This design was run with modified .lib files in place of the original ASAP7 PDK's. Gate delays, capacitances and power were changed (see the excerpt below), so these are not the results of the original ASAP7. The PDK's .lef, .gds and wire RC files are unchanged.

**src/rtl/pmem_arbiter.sv**
```systemverilog
// Physical-memory arbiter: shares one line-wide memory port between the
// instruction cache and the data cache. Each grant latches a registered
// transaction. The response is steered to the owning cache only. A single
// turnaround cycle follows every transaction, so the caches can update their
// tag/valid/dirty state before any new request is sampled.
module pmem_arbiter #(
  parameter int unsigned ADDR_WIDTH  = 32,
  parameter int unsigned LINE_WIDTH  = 256,
  parameter int unsigned OFFSET_BITS = 5
) (
  input  logic                  clk,
  input  logic                  rst,
  // icache side
  input  logic [ADDR_WIDTH-1:0] i_pmem_address,
  input  logic                  i_pmem_read,
  output logic [LINE_WIDTH-1:0] i_pmem_rdata,
  output logic                  i_pmem_resp,
  // dcache side
  input  logic [ADDR_WIDTH-1:0] d_pmem_address,
  input  logic                  d_pmem_read,
  input  logic                  d_pmem_write,
  input  logic [LINE_WIDTH-1:0] d_pmem_wdata,
  output logic [LINE_WIDTH-1:0] d_pmem_rdata,
  output logic                  d_pmem_resp,
  // memory side
  output logic [ADDR_WIDTH-1:0] mem_address,
  output logic                  mem_read,
  output logic                  mem_write,
  output logic [LINE_WIDTH-1:0] mem_wdata,
  input  logic [LINE_WIDTH-1:0] mem_rdata,
  input  logic                  mem_resp
);

  typedef enum logic [1:0] {StIdle, StServeI, StServeD, StTurn} state_e;

  localparam logic [ADDR_WIDTH-1:0] AlignMask = {ADDR_WIDTH{1'b1}} << OFFSET_BITS;

  state_e                state_q, state_d;
  logic                  last_d_q, last_d_d;  // 1: dcache was granted last
  logic [ADDR_WIDTH-1:0] addr_q, addr_d;
  logic [LINE_WIDTH-1:0] wdata_q, wdata_d;
  logic                  read_q, read_d;
  logic                  write_q, write_d;

  logic i_req, d_req, grant_i, grant_d;

  assign i_req = i_pmem_read;
  assign d_req = d_pmem_read | d_pmem_write;

  // dcache wins a tie unless it was served last; grants alternate under load.
  assign grant_d = d_req & (~i_req | ~last_d_q);
  assign grant_i = i_req & (~d_req | last_d_q);

  // Read data is a plain passthrough; only the resp strobe qualifies it.
  assign i_pmem_rdata = mem_rdata;
  assign d_pmem_rdata = mem_rdata;

  assign mem_address = addr_q;
  assign mem_wdata   = wdata_q;
  assign mem_read    = read_q;
  assign mem_write   = write_q;

  // Next-state, transaction latch and combinational response steering.
  always_comb begin
    state_d     = state_q;
    last_d_d    = last_d_q;
    addr_d      = addr_q;
    wdata_d     = wdata_q;
    read_d      = read_q;
    write_d     = write_q;
    i_pmem_resp = 1'b0;
    d_pmem_resp = 1'b0;
    case (state_q)
      StIdle: begin
        if (grant_d) begin
          state_d  = StServeD;
          last_d_d = 1'b1;
          addr_d   = d_pmem_address & AlignMask;
          wdata_d  = d_pmem_wdata;
          // A writeback takes priority if both strobes are raised.
          write_d  = d_pmem_write;
          read_d   = ~d_pmem_write;
        end else if (grant_i) begin
          state_d  = StServeI;
          last_d_d = 1'b0;
          addr_d   = i_pmem_address & AlignMask;
          read_d   = 1'b1;
          write_d  = 1'b0;
        end
      end
      StServeI: begin
        if (mem_resp) begin
          i_pmem_resp = 1'b1;
          state_d     = StTurn;
          read_d      = 1'b0;
          write_d     = 1'b0;
        end
      end
      StServeD: begin
        if (mem_resp) begin
          d_pmem_resp = 1'b1;
          state_d     = StTurn;
          read_d      = 1'b0;
          write_d     = 1'b0;
        end
      end
      StTurn: begin
        // mem_resp and client requests are deliberately ignored here.
        state_d = StIdle;
      end
      default: state_d = StIdle;
    endcase
  end

  // State and transaction registers with synchronous reset.
  always_ff @(posedge clk) begin
    if (rst) begin
      state_q  <= StIdle;
      last_d_q <= 1'b0;
      addr_q   <= '0;
      wdata_q  <= '0;
      read_q   <= 1'b0;
      write_q  <= 1'b0;
    end else begin
      state_q  <= state_d;
      last_d_q <= last_d_d;
      addr_q   <= addr_d;
      wdata_q  <= wdata_d;
      read_q   <= read_d;
      write_q  <= write_d;
    end
  end

endmodule

```
**config.mk**
```make
export PLATFORM = asap7
export DESIGN_NAME = pmem_arbiter
export DESIGN_NICKNAME = d
export VERILOG_FILES = /design/src/rtl/pmem_arbiter.sv
export SDC_FILE = /design/constraint.sdc
export NUM_CORES = 1
export LEC_CHECK = 0
export ABC_CLOCK_PERIOD_IN_PS = 760
export BUFFER_PORTS_ARGS = -buffer_cell BUFx3_ASAP7_75t_R
export CAP_MARGIN = 20
export CORE_AREA = 1 1 46.6 46.8
export CORNER = TC
export DETAILED_ROUTE_END_ITERATION = 8
export DIE_AREA = 0 0 47.6 47.8
export HOLD_SLACK_MARGIN = 12.0
export RECOVER_POWER = 100
export SLEW_MARGIN = 20
export SYNTH_ARGS = -nofsm -noshare
export SYNTH_HDL_FRONTEND = slang
export SYNTH_SLANG_ARGS = --single-unit
export TC_NLDM_LIB_FILES = /design/modified/asap7sc7p5t_AO_RVT_TT_nldm_211120.lib /design/modified/asap7sc7p5t_INVBUF_RVT_TT_nldm_220122.lib /design/modified/asap7sc7p5t_OA_RVT_TT_nldm_211120.lib /design/modified/asap7sc7p5t_SIMPLE_RVT_TT_nldm_211120.lib /design/modified/asap7sc7p5t_SEQ_RVT_TT_nldm_220123.lib
```
**constraint.sdc**
```tcl
# times in ps, capacitances in fF
create_clock -name clk -period 760 [get_ports clk]
set_clock_uncertainty 15 [all_clocks]
set_input_delay 76 -clock clk [delete_from_list [all_inputs] [get_ports clk]]
set_output_delay 76 -clock clk [all_outputs]
set_load 1 [all_outputs]
```
**asap7_excerpts/config.mk**
```make
# Some lines of asap7/config.mk
# The design's config.mk overrides what is set with ?=.
export DONT_USE_CELLS          = *x1p*_ASAP7* *xp*_ASAP7*
export DONT_USE_CELLS          += SDF* ICG*
export MIN_ROUTING_LAYER       ?= M2
export MIN_CLK_ROUTING_LAYER   ?= M4
export MAX_ROUTING_LAYER       ?= M7
```
**asap7_excerpts/tech.lef**
```lef
# Some lines of asap7/lef/asap7_tech_1x_201209.lef
LAYER M2
  TYPE ROUTING ;
  DIRECTION HORIZONTAL ;
  WIDTH 0.018 ;
  PITCH 0.045 0.036 ;
END M2
LAYER M3
  TYPE ROUTING ;
  DIRECTION VERTICAL ;
  PITCH 0.036 ;
  WIDTH 0.018 ;
END M3
LAYER M4
  TYPE ROUTING ;
  DIRECTION HORIZONTAL ;
  PITCH 0.048 ;
  WIDTH 0.024 ;
END M4
LAYER M5
  TYPE ROUTING ;
  DIRECTION VERTICAL ;
  PITCH 0.048 ;
  WIDTH 0.024 ;
END M5
LAYER M6
  TYPE ROUTING ;
  DIRECTION HORIZONTAL ;
  PITCH 0.064 ;
  WIDTH 0.032 ;
END M6
LAYER M7
  TYPE ROUTING ;
  DIRECTION VERTICAL ;
  PITCH 0.064 ;
  WIDTH 0.032 ;
  TYPE ROUTING ;
  DIRECTION VERTICAL ;
END M7
# Some lines of asap7/lef/asap7sc7p5t_28_R_1x_220121a.lef
SITE asap7sc7p5t
  CLASS CORE ;
  SIZE 0.054 BY 0.270 ;
END asap7sc7p5t
```
**asap7_excerpts/setRC.tcl**
```tcl
# Some lines of asap7/setRC.tcl
# Resistance in kohm and capacitance in fF, per um of wire. Final timing uses extracted values instead.
set_layer_rc -layer M2 -resistance 4.62311E-02 -capacitance 1.84542E-01
set_layer_rc -layer M3 -resistance 3.63251E-02 -capacitance 1.53955E-01
set_layer_rc -layer M4 -resistance 2.03083E-02 -capacitance 1.89434E-01
set_layer_rc -layer M5 -resistance 1.93005E-02 -capacitance 1.71593E-01
set_layer_rc -layer M6 -resistance 1.18619E-02 -capacitance 1.76146E-01
set_layer_rc -layer M7 -resistance 1.25311E-02 -capacitance 1.47030E-01
set_wire_rc -signal -resistance 3.23151E-02 -capacitance 1.73323E-01
set_wire_rc -clock -resistance 5.13971E-02 -capacitance 1.44549E-01
```
**asap7_excerpts/modified/cells.lib**
```liberty
/* Modified .lib (not the original ASAP7 values) */
/* An excerpt, not the whole library; the values are the modified ones that the flow read. It holds,
   for a selection of cell families, the type with the most instances after synthesis of run 1. Some
   cells of the worst setup path after synthesis of run 1 are included. Delay tables are given for
   some arcs of that path, cut to the rows and columns near its slews and loads. Of an arc's
   conditions, only those that set its delay on the path are kept. Further tables are examples, with
   their first few index points only. All files have the units and conditions of the first.
   Everything else is left out. */
/* /design/modified/asap7sc7p5t_AO_RVT_TT_nldm_211120.lib (modified) */
library (asap7sc7p5t_AO_RVT_TT_nldm_211120) {
  delay_model : table_lookup;
  capacitive_load_unit (1,ff);
  leakage_power_unit : "1pW";
  time_unit : "1ps";
  voltage_unit : "1V";
  input_threshold_pct_fall : 50;
  input_threshold_pct_rise : 50;
  nom_voltage : 0.7;
  output_threshold_pct_fall : 50;
  output_threshold_pct_rise : 50;
  slew_lower_threshold_pct_fall : 10;
  slew_lower_threshold_pct_rise : 10;
  slew_upper_threshold_pct_fall : 90;
  slew_upper_threshold_pct_rise : 90;
  lu_table_template (delay_template_7x7_x1) {
    variable_1 : input_net_transition;
    variable_2 : total_output_net_capacitance;
  }
  cell (AO21x1_ASAP7_75t_R) {
    area : 0.08748;
    leakage_power () {
      value : 82.5064;
    }
    pin (Y) {
      direction : output;
      function : "(A1 * A2) + (B)";
    }
    pin (A1) {
      direction : input;
      capacitance : 0.572706;
    }
    pin (A2) {
      direction : input;
      capacitance : 0.587121;
    }
    pin (B) {
      direction : input;
      capacitance : 0.587859;
    }
  }
  cell (AO221x1_ASAP7_75t_R) {
    area : 0.1458;
    pin (Y) {
      direction : output;
      function : "(A1 * A2) + (B1 * B2) + (C)";
      timing () {
        related_pin : "B2";
        timing_sense : positive_unate;
        timing_type : combinational;
        when : "(A1 * !A2 * B1 * !C)";
        cell_fall (delay_template_7x7_x1) {
          index_1 ("20, 40, 80");
          index_2 ("0.72, 1.44");
          values ( \
            "52.422, 58.4001", \
            "62.1688, 68.1667", \
            "76.6613, 82.9097" \
          );
        }
      }
    }
    pin (A1) {
      direction : input;
      capacitance : 0.486067;
    }
    pin (A2) {
      direction : input;
      capacitance : 0.450734;
    }
    pin (B1) {
      direction : input;
      capacitance : 0.533371;
    }
    pin (B2) {
      direction : input;
      capacitance : 0.499503;
    }
    pin (C) {
      direction : input;
      capacitance : 0.496108;
    }
  }
}
/* /design/modified/asap7sc7p5t_INVBUF_RVT_TT_nldm_220122.lib (modified) */
library (asap7sc7p5t_INVBUF_RVT_TT_nldm_211120) {
  lu_table_template (delay_template_7x7_x1) {
    variable_1 : input_net_transition;
    variable_2 : total_output_net_capacitance;
  }
  power_lut_template (power_template_7x7_x1) {
    variable_1 : input_transition_time;
    variable_2 : total_output_net_capacitance;
  }
  cell (BUFx2_ASAP7_75t_R) {
    area : 0.0729;
    leakage_power () {
      value : 90.0412;
    }
    pin (Y) {
      direction : output;
      function : "A";
      internal_power () {
        related_pin : "A";
        rise_power (power_template_7x7_x1) {
          index_1 ("5, 10");
          index_2 ("1.44, 2.88");
          values ( \
            "0.217241, 0.22763", \
            "0.212685, 0.222211" \
          );
        }
      }
    }
    pin (A) {
      direction : input;
      capacitance : 0.475508;
    }
  }
  cell (BUFx6f_ASAP7_75t_R) {
    area : 0.1458;
    pin (Y) {
      direction : output;
      function : "A";
      timing () {
        related_pin : "A";
        timing_sense : positive_unate;
        timing_type : combinational;
        cell_fall (delay_template_7x7_x1) {
          index_1 ("20, 40, 80");
          index_2 ("2.88, 5.76, 11.52, 23.04");
          values ( \
            "27.0007, 29.8182, 34.6033, 43.1193", \
            "34.6376, 37.5949, 42.5463, 51.1321", \
            "45.1847, 48.4039, 53.5619, 62.3701" \
          );
        }
      }
    }
    pin (A) {
      direction : input;
      capacitance : 1.07055;
    }
  }
  cell (INVx1_ASAP7_75t_R) {
    area : 0.04374;
    leakage_power () {
      value : 35.8112;
    }
    pin (Y) {
      direction : output;
      function : "!A";
    }
    pin (A) {
      direction : input;
      capacitance : 0.706718;
    }
  }
  cell (INVx2_ASAP7_75t_R) {
    area : 0.05832;
    pin (Y) {
      direction : output;
      function : "!A";
      timing () {
        related_pin : "A";
        timing_sense : negative_unate;
        timing_type : combinational;
        cell_fall (delay_template_7x7_x1) {
          index_1 ("20, 40, 80");
          index_2 ("2.88, 5.76, 11.52");
          values ( \
            "25.5655, 35.6702, 54.0353", \
            "34.0312, 47.7361, 68.4833", \
            "45.125, 64.3018, 92.1369" \
          );
        }
      }
    }
    pin (A) {
      direction : input;
      capacitance : 1.3598;
    }
  }
}
/* /design/modified/asap7sc7p5t_OA_RVT_TT_nldm_211120.lib (modified) */
library (asap7sc7p5t_OA_RVT_TT_nldm_211120) {
  lu_table_template (delay_template_7x7_x1) {
    variable_1 : input_net_transition;
    variable_2 : total_output_net_capacitance;
  }
  power_lut_template (power_template_7x7_x1) {
    variable_1 : input_transition_time;
    variable_2 : total_output_net_capacitance;
  }
  cell (OA211x2_ASAP7_75t_R) {
    area : 0.11664;
    leakage_power () {
      value : 77.6385;
    }
    pin (Y) {
      direction : output;
      function : "(A1 * B * C) + (A2 * B * C)";
      timing () {
        related_pin : "B";
        timing_sense : positive_unate;
        timing_type : combinational;
        when : "(A1 * !A2 * C)";
        cell_rise (delay_template_7x7_x1) {
          index_1 ("20, 40, 80");
          index_2 ("1.44, 2.88");
          values ( \
            "48.8822, 55.5062", \
            "56.4403, 62.9422", \
            "67.0822, 73.9138" \
          );
        }
      }
      internal_power () {
        related_pin : "C";
        when : "(!A1 * A2 * B)";
        rise_power (power_template_7x7_x1) {
          index_1 ("5, 10, 20");
          index_2 ("1.44, 2.88");
          values ( \
            "0.195223, 0.201635", \
            "0.193178, 0.199735", \
            "0.191722, 0.197776" \
          );
        }
      }
    }
    pin (A1) {
      direction : input;
      capacitance : 0.47833;
    }
    pin (A2) {
      direction : input;
      capacitance : 0.50657;
    }
    pin (B) {
      direction : input;
      capacitance : 0.385936;
    }
    pin (C) {
      direction : input;
      capacitance : 0.396365;
    }
  }
}
/* /design/modified/asap7sc7p5t_SIMPLE_RVT_TT_nldm_211120.lib (modified) */
library (asap7sc7p5t_SIMPLE_RVT_TT_nldm_211120) {
  lu_table_template (delay_template_7x7_x1) {
    variable_1 : input_net_transition;
    variable_2 : total_output_net_capacitance;
  }
  cell (AND2x2_ASAP7_75t_R) {
    area : 0.08748;
    leakage_power () {
      value : 91.3695;
    }
    pin (Y) {
      direction : output;
      function : "(A * B)";
      timing () {
        related_pin : "A";
        timing_sense : positive_unate;
        timing_type : combinational;
        cell_rise (delay_template_7x7_x1) {
          index_1 ("5, 10, 20");
          index_2 ("1.44, 2.88, 5.76");
          values ( \
            "30.021, 35.5569, 45.1749", \
            "31.8924, 37.4116, 47.0666", \
            "35.459, 40.9687, 50.5991" \
          );
        }
      }
    }
    pin (A) {
      direction : input;
      capacitance : 0.594491;
    }
    pin (B) {
      direction : input;
      capacitance : 0.647376;
    }
  }
  cell (NAND2x1_ASAP7_75t_R) {
    area : 0.08748;
    leakage_power () {
      value : 68.4266;
    }
    pin (Y) {
      direction : output;
      function : "(!A) + (!B)";
      timing () {
        related_pin : "B";
        timing_sense : negative_unate;
        timing_type : combinational;
        cell_rise (delay_template_7x7_x1) {
          index_1 ("10, 20");
          index_2 ("0.72, 1.44");
          values ( \
            "17.1738, 22.2549", \
            "22.4912, 28.358" \
          );
        }
      }
    }
    pin (A) {
      direction : input;
      capacitance : 0.950576;
    }
    pin (B) {
      direction : input;
      capacitance : 0.950718;
    }
  }
  cell (NOR2x1_ASAP7_75t_R) {
    area : 0.08748;
    leakage_power () {
      value : 48.4171;
    }
    pin (Y) {
      direction : output;
      function : "(!A * !B)";
      timing () {
        related_pin : "A";
        timing_sense : negative_unate;
        timing_type : combinational;
        cell_rise (delay_template_7x7_x1) {
          index_1 ("5, 10");
          index_2 ("0.72, 1.44");
          values ( \
            "15.0038, 19.5394", \
            "17.4345, 22.0059" \
          );
        }
      }
    }
    pin (A) {
      direction : input;
      capacitance : 1.24169;
    }
    pin (B) {
      direction : input;
      capacitance : 1.2613;
    }
  }
  cell (OR3x2_ASAP7_75t_R) {
    area : 0.10206;
    leakage_power () {
      value : 93.974;
    }
    pin (Y) {
      direction : output;
      function : "(A) + (B) + (C)";
      timing () {
        related_pin : "A";
        timing_sense : positive_unate;
        timing_type : combinational;
        cell_rise (delay_template_7x7_x1) {
          index_1 ("5, 10");
          index_2 ("1.44, 2.88, 5.76");
          values ( \
            "30.0684, 36.4319, 48.1194", \
            "33.5266, 39.8772, 51.5684" \
          );
        }
      }
    }
    pin (A) {
      direction : input;
      capacitance : 0.603289;
    }
    pin (B) {
      direction : input;
      capacitance : 0.562134;
    }
    pin (C) {
      direction : input;
      capacitance : 0.592079;
    }
  }
  cell (TIELOx1_ASAP7_75t_R) {
    area : 0.04374;
    leakage_power () {
      value : 0.943686;
    }
    pin (L) {
      direction : output;
      function : "0";
    }
  }
}
/* /design/modified/asap7sc7p5t_SEQ_RVT_TT_nldm_220123.lib (modified) */
library (asap7sc7p5t_SEQ_RVT_TT_nldm_220123) {
  lu_table_template (delay_template_7x7) {
    variable_1 : input_net_transition;
    variable_2 : total_output_net_capacitance;
  }
  power_lut_template (passive_power_template_7x1) {
    variable_1 : input_transition_time;
  }
  cell (DFFHQNx1_ASAP7_75t_R) {
    area : 0.2916;
    leakage_power () {
      value : 165.411;
    }
    pin (QN) {
      direction : output;
      function : "IQN";
      timing () {
        related_pin : "CLK";
        timing_sense : non_unate;
        timing_type : rising_edge;
        cell_rise (delay_template_7x7) {
          index_1 ("5, 10, 20");
          index_2 ("1.44, 2.88, 5.76");
          values ( \
            "74.0147, 85.3637, 104.394", \
            "76.4903, 87.8418, 106.869", \
            "81.1516, 92.5018, 111.531" \
          );
        }
      }
    }
    pin (CLK) {
      direction : input;
      capacitance : 0.545946;
      internal_power () {
        when : "(!D * !QN)";
        fall_power (passive_power_template_7x1) {
          index_1 ("5, 10");
          values ( \
            "0.877971, 0.87272" \
          );
        }
      }
    }
    pin (D) {
      direction : input;
      capacitance : 0.642645;
    }
    ff (IQN,IQNN) {
      clocked_on : "CLK";
      next_state : "!D";
    }
  }
}
```
Results with the modified .lib:
# The excerpt's cells in the synthesized netlist of run 1
# cell count total_area_um2
set synth_cells_by_type {}
lappend synth_cells_by_type {BUFx2 573 41.772}
lappend synth_cells_by_type {INVx1 290 12.685}
lappend synth_cells_by_type {DFFHQNx1 288 83.981}
lappend synth_cells_by_type {OA211x2 284 33.126}
lappend synth_cells_by_type {NAND2x1 257 22.482}
lappend synth_cells_by_type {AO21x1 58 5.074}
lappend synth_cells_by_type {AND2x2 28 2.449}
lappend synth_cells_by_type {BUFx6f 6 0.875}
lappend synth_cells_by_type {NOR2x1 2 0.175}
lappend synth_cells_by_type {AO221x1 1 0.146}
lappend synth_cells_by_type {OR3x2 1 0.102}
lappend synth_cells_by_type {INVx2 1 0.058}
lappend synth_cells_by_type {TIELOx1 1 0.044}
lappend synth_cells_by_type {{other types (8)} 56 9.112}
lappend synth_cells_by_type {{all cells} 1846 212.081}

# Cell delays on the worst setup path before layout of run 1
# OpenSTA, ideal clock, no wires.
dict set report synth_path_start {
  path_type {flip-flop to flip-flop}
  launch_clock_arrival_ps 0.0
}
# cell arc edges input_slew_ps fanout output_load_fF arc_delay_ps
set synth_arcs {}
lappend synth_arcs {DFFHQNx1 {CLK to QN} {rise to rise} 0.0 2 1.94 75.5}
lappend synth_arcs {INVx2 {A to Y} {rise to fall} 41.6 5 3.25 36.2}
lappend synth_arcs {AO221x1 {B2 to Y} {fall to fall} 40.1 1 1.07 65.1}
lappend synth_arcs {BUFx6f {A to Y} {fall to fall} 24.8 10 9.08 34.4}
lappend synth_arcs {BUFx12f {A to Y} {fall to fall} 19.4 10 20.84 34.2}
lappend synth_arcs {BUFx12f {A to Y} {fall to fall} 23.1 10 9.51 30.6}
lappend synth_arcs {NAND2x1 {B to Y} {fall to rise} 14.2 1 0.39 16.9}
lappend synth_arcs {OA211x2 {B to Y} {rise to rise} 30.2 1 0.64 49.1}
dict set report synth_path_end {
  arrival_ps 342.1
  required_ps 714.6
  path_slack_ps 372.4
}

Results with the modified .lib:
==> results.md, run 1 <==
- Antenna cells: 0
- Chip Width: 47.60 um
- Worst Setup Start Kind: register
- P_leak: 153.3 nW
- Fmax achieved: 1570 MHz
- Worst slack, placed: 198.6 ps
- Pin count of the biggest net entering global routing: 90
- Worst vdd ir: 2376 uV
- Worst-Margin Slew: 244.1 ps
- Cell count after synthesis: 1846
- RSZ-0062 raised after global routing: false
- Clk slew on worst S/H paths: 22 ps
- Layout Nets: 2862
- Placed Area: 229.8 um^2
- Clock buffer count from CTS: 22
- Clock Path Buffers: 3
- Slew headroom: 23.72%
- Filler instances: 8070
- Critical Path RT: 843 ps
- Synthesis-stage register bit count: 288
- Row count: 169
- Antenna-violating nets left: 0
- Vias per cell: 6.388
- Port bufs: 602
- Top-level port count: 1386
- Worst-Skew Late Latency: 107 ps
- Worst hold slack: 24.79 ps
- Power per cell area: 8258 nW/um^2
- GRT overflow: 0
- DRT iter0 DRCs: 367
- Library cells used by synthesis: 21
- Final Hold Vio Count: 0
- Sequential share of the synthesized area: 39.60%
- Worst Hold Path Cells: 3
- Setup TNS: 0 ps
- Max Cap Violations: 0
- Area contributors post-synth: DFFHQNx1 (40%), BUFx2 (20%), OA211x2 (16%)
- GRT Util Overall: 6.725%
- Die area: 2275 um^2
- Main combinational cell family by area after synthesis: buffers and inverters
- Post-route cell area: 267.0 um^2
- Crit end category: register
- Area growth syn-to-layout: 25.90%
- CORE AREA: 2077 um^2
- Fin crit share: 83.83%
- Final setup viols: 0
- R2r setup slk: 123 ps
- Crit path max fanout: 33
- Post-synthesis compound-gate area fraction: 18.56%
- HPWL after DPL: 11550 um
- Routed wire length: 13390 um
- Commonest non-fill, non-tap cell in the layout: BUFx2
- Global-route wire length before repair: 16410 um
- Min cycle time layout: 637.1 ps
- Post-CTS resize count: 0
- Reg-to-Reg Start: state_q[1]$_SDFFE_PP0P_
- Via count: 17.37k
- Routed len/inst: 4.923 um
- Clock root buffer: BUFx16f
- H-tree level count: 1
- Share of layout cells above drive strength 1: 60.45%
- Fin worst setup slack: 122.9 ps
- Chip height: 47.80 um
- Top-area cell type share of the netlist area: 39.60%
- Hold Path Origin: d_pmem_wdata[62]
- Yosys top cell by area: DFFHQNx1
- Status: complete, no violations
- Crit path kind: reg2reg
- Hold EP: mem_wdata[62]$_SDFFE_PP0P_
- TritonCTS clock tree: built
- Remaining DRCs: 0
- Max Transition Viols Final: 0
- Vias in the first global route: 16.28k
- Syn Std Cell Area: 212.1 um^2
- Most frequent cells in the layout: BUFx2 (698), BUFx3 (325), INVx1 (289)
- Post-synthesis adder-cell area fraction: 0%
- YS warnings: 1
- Tot Pwr: 2.205 mW
- Initial Utilization: 10.21%
- RePlAce Congestion: 0.5711
- DRT Pass-1 Iters: 4
- CTS Sinks: 288
- Post-CTS Setup Bufs: 0
- Post-synthesis simple-gate area fraction: 12.15%
- Post-synthesis xor/xnor area fraction: 0%
- FF-to-FF End: mem_wdata[255]$_SDFFE_PP0P_
- Critical Path AT: 720 ps
- FF-to-FF path depth: 6
- Worst hold path class: in2reg
- Syn avg cell area: 0.1149 um^2
-- kinds of logic after synthesis --
logic type / Yosys count
buffers and inverters: 912
AO/OA/AOI/OAI: 352
AND/OR/NAND/NOR: 293
other: 1
flip-flops: 288
-- where the power goes --
group / leakage, nW / switching [mW] / internal (mW)
Sequential: 47.0 / 0.0635 / 0.909
Clock: 12.1 / 0.218 / 0.385
Combinational: 94.2 / 0.284 / 0.345
-- final cells by class --
class	count	area, um^2	share of cell area (%)
flip-flops and latches	288	83.98	31.45
repair buffers	1027	79.96	29.95
multi-input cells	645	65.14	24.40
inverters	291	12.79	4.789
well taps	423	12.33	4.620
clock buffers	25	10.00	3.746
clock inverters	15	2.581	0.9665
tie cells	5	0.2187	0.08191
-- timing repair --
| action | 4_1_cts | 5_1_grt |
|---|---|---|
| setup endpoints to repair | 0 | 0 |
| hold endpoints to repair | 271 | 0 |
| hold buffers | 398 | 0 |
-- synth_stat cells --
library cell,number
AND2x2,28
AND3x1,3
AO21x1,58
AO221x1,1
AOI21x1,4
BUFx12f,22
BUFx2,573
BUFx3,20
BUFx6f,6
DFFHQNx1,288
INVx1,290
INVx2,1
NAND2x1,257
NAND2x2,1
NOR2x1,2
NOR3x1,1
OA211x2,284
OA21x2,4
OA33x2,1
OR3x2,1
TIELOx1,1
-- metrics by stage --
| step | util [%] | instances |
|---|---|---|
| after detailed placement | 11.06 | 2281 |
| after global placement | 11.06 | 2281 |
| after CTS | 13.07 | 2719 |
| after floorplan | - | 1850 |
| after global routing | 12.85 | 2719 |
| final | 12.85 | 2719 |
-- worst max path at each step --
| stage | start | endpoint | slack (ps) |
|---|---|---|---|
| after floorplan | last_d_q$_SDFFE_PP0P_ | mem_wdata[100]$_SDFFE_PP0P_ | 372 |
| after global placement | state_q[1]$_SDFFE_PP0P_ | mem_wdata[241]$_SDFFE_PP0P_ | 204 |
| after detailed placement | state_q[1]$_SDFFE_PP0P_ | mem_wdata[10]$_SDFFE_PP0P_ | 199 |
| after CTS | state_q[1]$_SDFFE_PP0P_ | mem_wdata[35]$_SDFFE_PP0P_ | 190 |
| after global routing | state_q[1]$_SDFFE_PP0P_ | mem_wdata[240]$_SDFFE_PP0P_ | 88 |
| final | state_q[1]$_SDFFE_PP0P_ | mem_wdata[255]$_SDFFE_PP0P_ | 123 |
-- registers in the layout (all words and copies together) (netlist names) --
signal / count
mem_wdata: 256
mem_address: 27
mem_read: 1
state_q: 2
mem_write: 1
last_d_q: 1
-- metal layers --
layer | share of wire, % | track usage (%) | vias to the layer above | wire length [um]
M7 | 0.060 | 0.007302 | - | 8
M6 | 5.1 | 3.375 | 38 | 685
M5 | 10 | 3.537 | 426 | 1380
M4 | 26 | 9.110 | 908 | 3421
M3 | 31 | 9.160 | 1409 | 4147
M2 | 28 | 10.57 | 8439 | 3742
M1 | - | - | 6148 | -
-- worst max-delay path, cell delays in order (launching register included) --
cell	delay [ps]
DFFHQNx1	106
NAND2x1	46
AO221x1	140
BUFx6f	75
BUFx2	106
NAND2x1	33
OA211x2	80
No activity file was read; power rests on OpenSTA's default activity.
==> run 2: changes to the inputs <==
- ABC_AREA: unset -> 1
- ABC_CLOCK_PERIOD_IN_PS: 760 -> 640
- CORE_AREA: 1 1 46.6 46.8 -> 1 1 46.1 46.3
- DIE_AREA: 0 0 47.6 47.8 -> 0 0 47.1 47.3
- clock period: 760 -> 640 ps (I/O delays scaled with it)
Results with the modified .lib:
==> run 2 against run 1 <==
Synthesized cell count is 14% higher. Cell count rose by 23%. Maximum frequency up 7.9%. Count of clock-buffer cells in the layout is 9 higher. Highest routed layer unchanged.
==> results.md, run 2 <==
- Status: complete, no violations
- GRT overflow: 0 (unchanged)
- Most frequent cells in the layout: BUFx2 (1047), BUFx3 (334), INVx1 (291)
- RePlAce Congestion: 0.5964 (+4.4%)
- Clock root buffer: BUFx16f
- Max reg flops: 256 (unchanged)
- Worst-Skew Late Latency: 110 ps (+3 ps)
- Area contributors post-synth: DFFHQNx1 (35%), BUFx2 (16%), OAI21x1 (13%)
- RSZ-0062 raised after global routing: false
- Remaining DRCs: 0 (unchanged)
- Layout Nets: 3493 (+22%)
- Clock buffer count from CTS: 24 (+9.1%)
- Global-route wire length before repair: 15430 um (-6.0%)
- Cell family with the largest share of critical-path delay: buffers and inverters
- Power per cell area: 12860 nW/um^2 (+56%)
- Critical Path RT: 716 ps (-127 ps)
- Commonest non-fill, non-tap cell in the layout: BUFx2
- Worst slack, placed: 91.79 ps (-106.8 ps)
- Clock Path Buffers: 3 (unchanged)
- Filler instances: 8099 (+0.36%)
- Reg-to-Reg Start: state_q[1]$_SDFFE_PP0P_
- Antenna-violating nets left: 0 (unchanged)
- Worst vdd ir: 3361 uV (+41%)
- Via count: 19.63k (+13%)
- Area growth syn-to-layout: 34.90%
- Initial Utilization: 11.67% (+1.5 points)
- Fin worst setup slack: 49.68 ps (-73.24 ps)
- CP dominant cell by count: BUFx2
- TritonCTS clock tree: built
- Post-CTS Setup Bufs: 0 (unchanged)
- Max Transition Viols Final: 0 (unchanged)
- YS warnings: 1 (unchanged)
- FF-to-FF End: mem_address[5]$_SDFFE_PP0P_
- Worst Setup Start Kind: register
- Setup TNS: 0 ps (unchanged)
- Cell count after synthesis: 2111 (+14%)
- Chip Width: 47.10 um (-1.1%)
- R2r setup slk: 50 ps (-73 ps)
- Min cycle time layout: 590.3 ps (-46.76 ps)
- Final setup viols: 0 (unchanged)
- Crit end category: register
- Slew headroom: 23.45% (-0.27 points)
- Primary FF master, synth: DFFHQNx1
- Critical Path AT: 667 ps (-54 ps)
- Crit path buf inv count: 6 (+4)
- Max incr delay on CP: 114 ps (-26 ps)
- Routed wire length: 12390 um (-7.4%)
- P_leak: 179.1 nW (+17%)
- FF-to-FF path depth: 10 (+4)
- DRT Pass-1 Iters: 4 (unchanged)
- Die area: 2228 um^2 (-2.1%)
- Post-synth top cells: BUFx2 (533), INVx1 (292), DFFHQNx1 (288)
- HPWL after DPL: 10470 um (-9.4%)
- Hold EP: mem_wdata[49]$_SDFFE_PP0P_
- Post-synth ARST share: 0% (unchanged)
- Yosys top cell by area: DFFHQNx1
- GRT Util Overall: 6.334% (-0.39 points)
- Library cells used by synthesis: 24 (+14%)
- Fmax achieved: 1694 MHz (+7.9%)
- Syn avg cell area: 0.1123 um^2 (-2.3%)
- Sequential share of the synthesized area: 35.43% (-4.2 points)
- CTS Sinks: 288 (unchanged)
- Row count: 167 (-1.2%)
- Chip height: 47.30 um (-1.0%)
- Vias per cell: 5.866 (-8.2%)
- Count leader, synth: BUFx2
- Worst hold path class: in2reg
- H-tree level count: 1 (unchanged)
- Crit path max fanout: 16 (-52%)
- Final Hold Vio Count: 0 (unchanged)
- CP max-delay cell: DFFHQNx1
- Syn Std Cell Area: 237.0 um^2 (+12%)
- Synthesis-stage register bit count: 288 (unchanged)
- Antenna cells: 0 (unchanged)
- Share of layout cells above drive strength 1: 57.89% (-2.6 points)
- Routed len/inst: 3.702 um (-25%)
- Top-area cell type share of the netlist area: 35.43% (-4.2 points)
- Max Cap Violations: 0 (unchanged)
- Top-level port count: 1386 (unchanged)
- Worst-path cell chain: NAND2x2, INVx4, OAI21x1, BUFx2, BUFx2, BUFx6f, AOI21x1, BUFx2, AOI21x1, BUFx2
- CORE AREA: 2031 um^2 (-2.2%)
- Vias in the first global route: 17.95k (+10%)
- DRT iter0 DRCs: 293 (-20%)
- Port bufs: 602 (unchanged)
- Hold Path Origin: d_pmem_wdata[49]
- Crit path kind: reg2reg
- Worst-Margin Slew: 245.0 ps (+0.8591 ps)
- Fin crit share: 92.24% (+8.4 points)
- Pin count of the biggest net entering global routing: 63 (-30%)
- Worst Hold Path Cells: 4 (+1)
- Clk slew on worst S/H paths: 20 ps (-2 ps)
-- run 2: cell count changes in the layout (fill, tap and decap cells not counted), moves of 9 or more --
| cell | previous run | this run |
|---|---|---|
| NAND2x1 | 257 | 32 |
| AOI21x1 | 4 | 60 |
| BUFx3 | 325 | 334 |
| AO21x1 | 58 | 27 |
| OA211x2 | 284 | 0 |
| OAI21x1 | 0 | 260 |
| BUFx2 | 698 | 1047 |
| NOR2x1 | 2 | 262 |
| AND2x2 | 28 | 256 |
-- run 2: how the worst max path moves through the flow --
stage,startpoint,end,slack [ps],cells past startpoint
4_1_cts,state_q[1]$_SDFFE_PP0P_,mem_wdata[147]$_SDFFE_PP0P_,75,8
5_1_grt,state_q[1]$_SDFFE_PP0P_,mem_address[6]$_SDFFE_PP0P_,32,10
3_3_place_gp,state_q[0]$_SDFFE_PP0P_,mem_address[19]$_SDFFE_PP0P_,96,6
2_1_floorplan,state_q[1]$_SDFFE_PP0P_,mem_wdata[135]$_SDFFE_PP0P_,224,8
6_report,state_q[1]$_SDFFE_PP0P_,mem_address[5]$_SDFFE_PP0P_,50,10
3_5_place_dp,state_q[1]$_SDFFE_PP0P_,mem_wdata[215]$_SDFFE_PP0P_,92,7
-- run 2: cells by family (layout without fill, tap and decap cells) --
| family | count (synthesis) | in the layout | share of synthesized area, % |
|---|---|---|---|
| AO/OA/AOI/OAI | 350 | 350 | 16.89 |
| XOR/XNOR | 1 | 1 | 0.06766 |
| buffers and inverters | 913 | 1726 | 26.89 |
| flip-flops | 288 | 288 | 35.43 |
| other | 1 | 5 | 0.01845 |
| AND/OR/NAND/NOR | 558 | 558 | 20.70 |
-- run 2: routing by layer --
metal / routed length [um] / track usage (%) / part of all wire [%] / up-vias
M7: 3 / 0 / 0.024 / -
M6: 409 / 2.143 / 3.3 / 22
M5: 1544 / 4.755 / 12 / 409
M4: 2760 / 7.644 / 22 / 909
M3: 4120 / 8.850 / 33 / 1347
M2: 3550 / 9.892 / 29 / 9552
M1: - / - / - / 7387
-- run 2: area by class of cell --
type	count	area, um^2	area share, %
repair buffers	1389	106.9	33.45
clock inverters	9	1.341	0.4195
clock buffers	34	12.89	4.031
tie cells	5	0.2187	0.06840
well taps	418	12.19	3.812
multi-input cells	909	89.22	27.90
inverters	294	12.96	4.054
flip-flops and latches	288	83.98	26.27
-- run 2: worst min-delay path, delay by kind of cell --
kind | cells | cell delay, ps
simple gates | 1 | 22
compound gates | 1 | 25
buf+inv | 2 | 43
-- run 2: timing repair --
action,in CTS,in global routing
resized for setup,0,0
endpoints found under the setup margin,0,0
endpoints found under the hold margin,287,131
hold buffers,522,224
-- run 2: per-stage QoR --
step / hold slack (ps) / area [um^2] / power (mW) / util (%) / std cells
global placement: 92.35 / 255.5 / 3.274 / 12.58 / 2555
detailed placement: 92.62 / 255.7 / 3.276 / 12.59 / 2557
CTS: -32.15 / 308.0 / 4.237 / 15.17 / 3122
global route: 12.95 / 319.7 / 4.269 / 15.75 / 3346
floorplan: 67.32 / 237.2 / 2.827 / - / 2115
finish: 13.30 / 319.7 / 4.111 / 15.75 / 3346
-- run 2: power by group --
part           switching, mW  total, mW  internal, mW  leakage, nW
Clock                  0.258      0.832         0.574         14.6
Combinational          0.871       1.76         0.888          117
Sequential             0.130       1.52          1.39         47.1
Total                   1.26       4.11          2.85          179
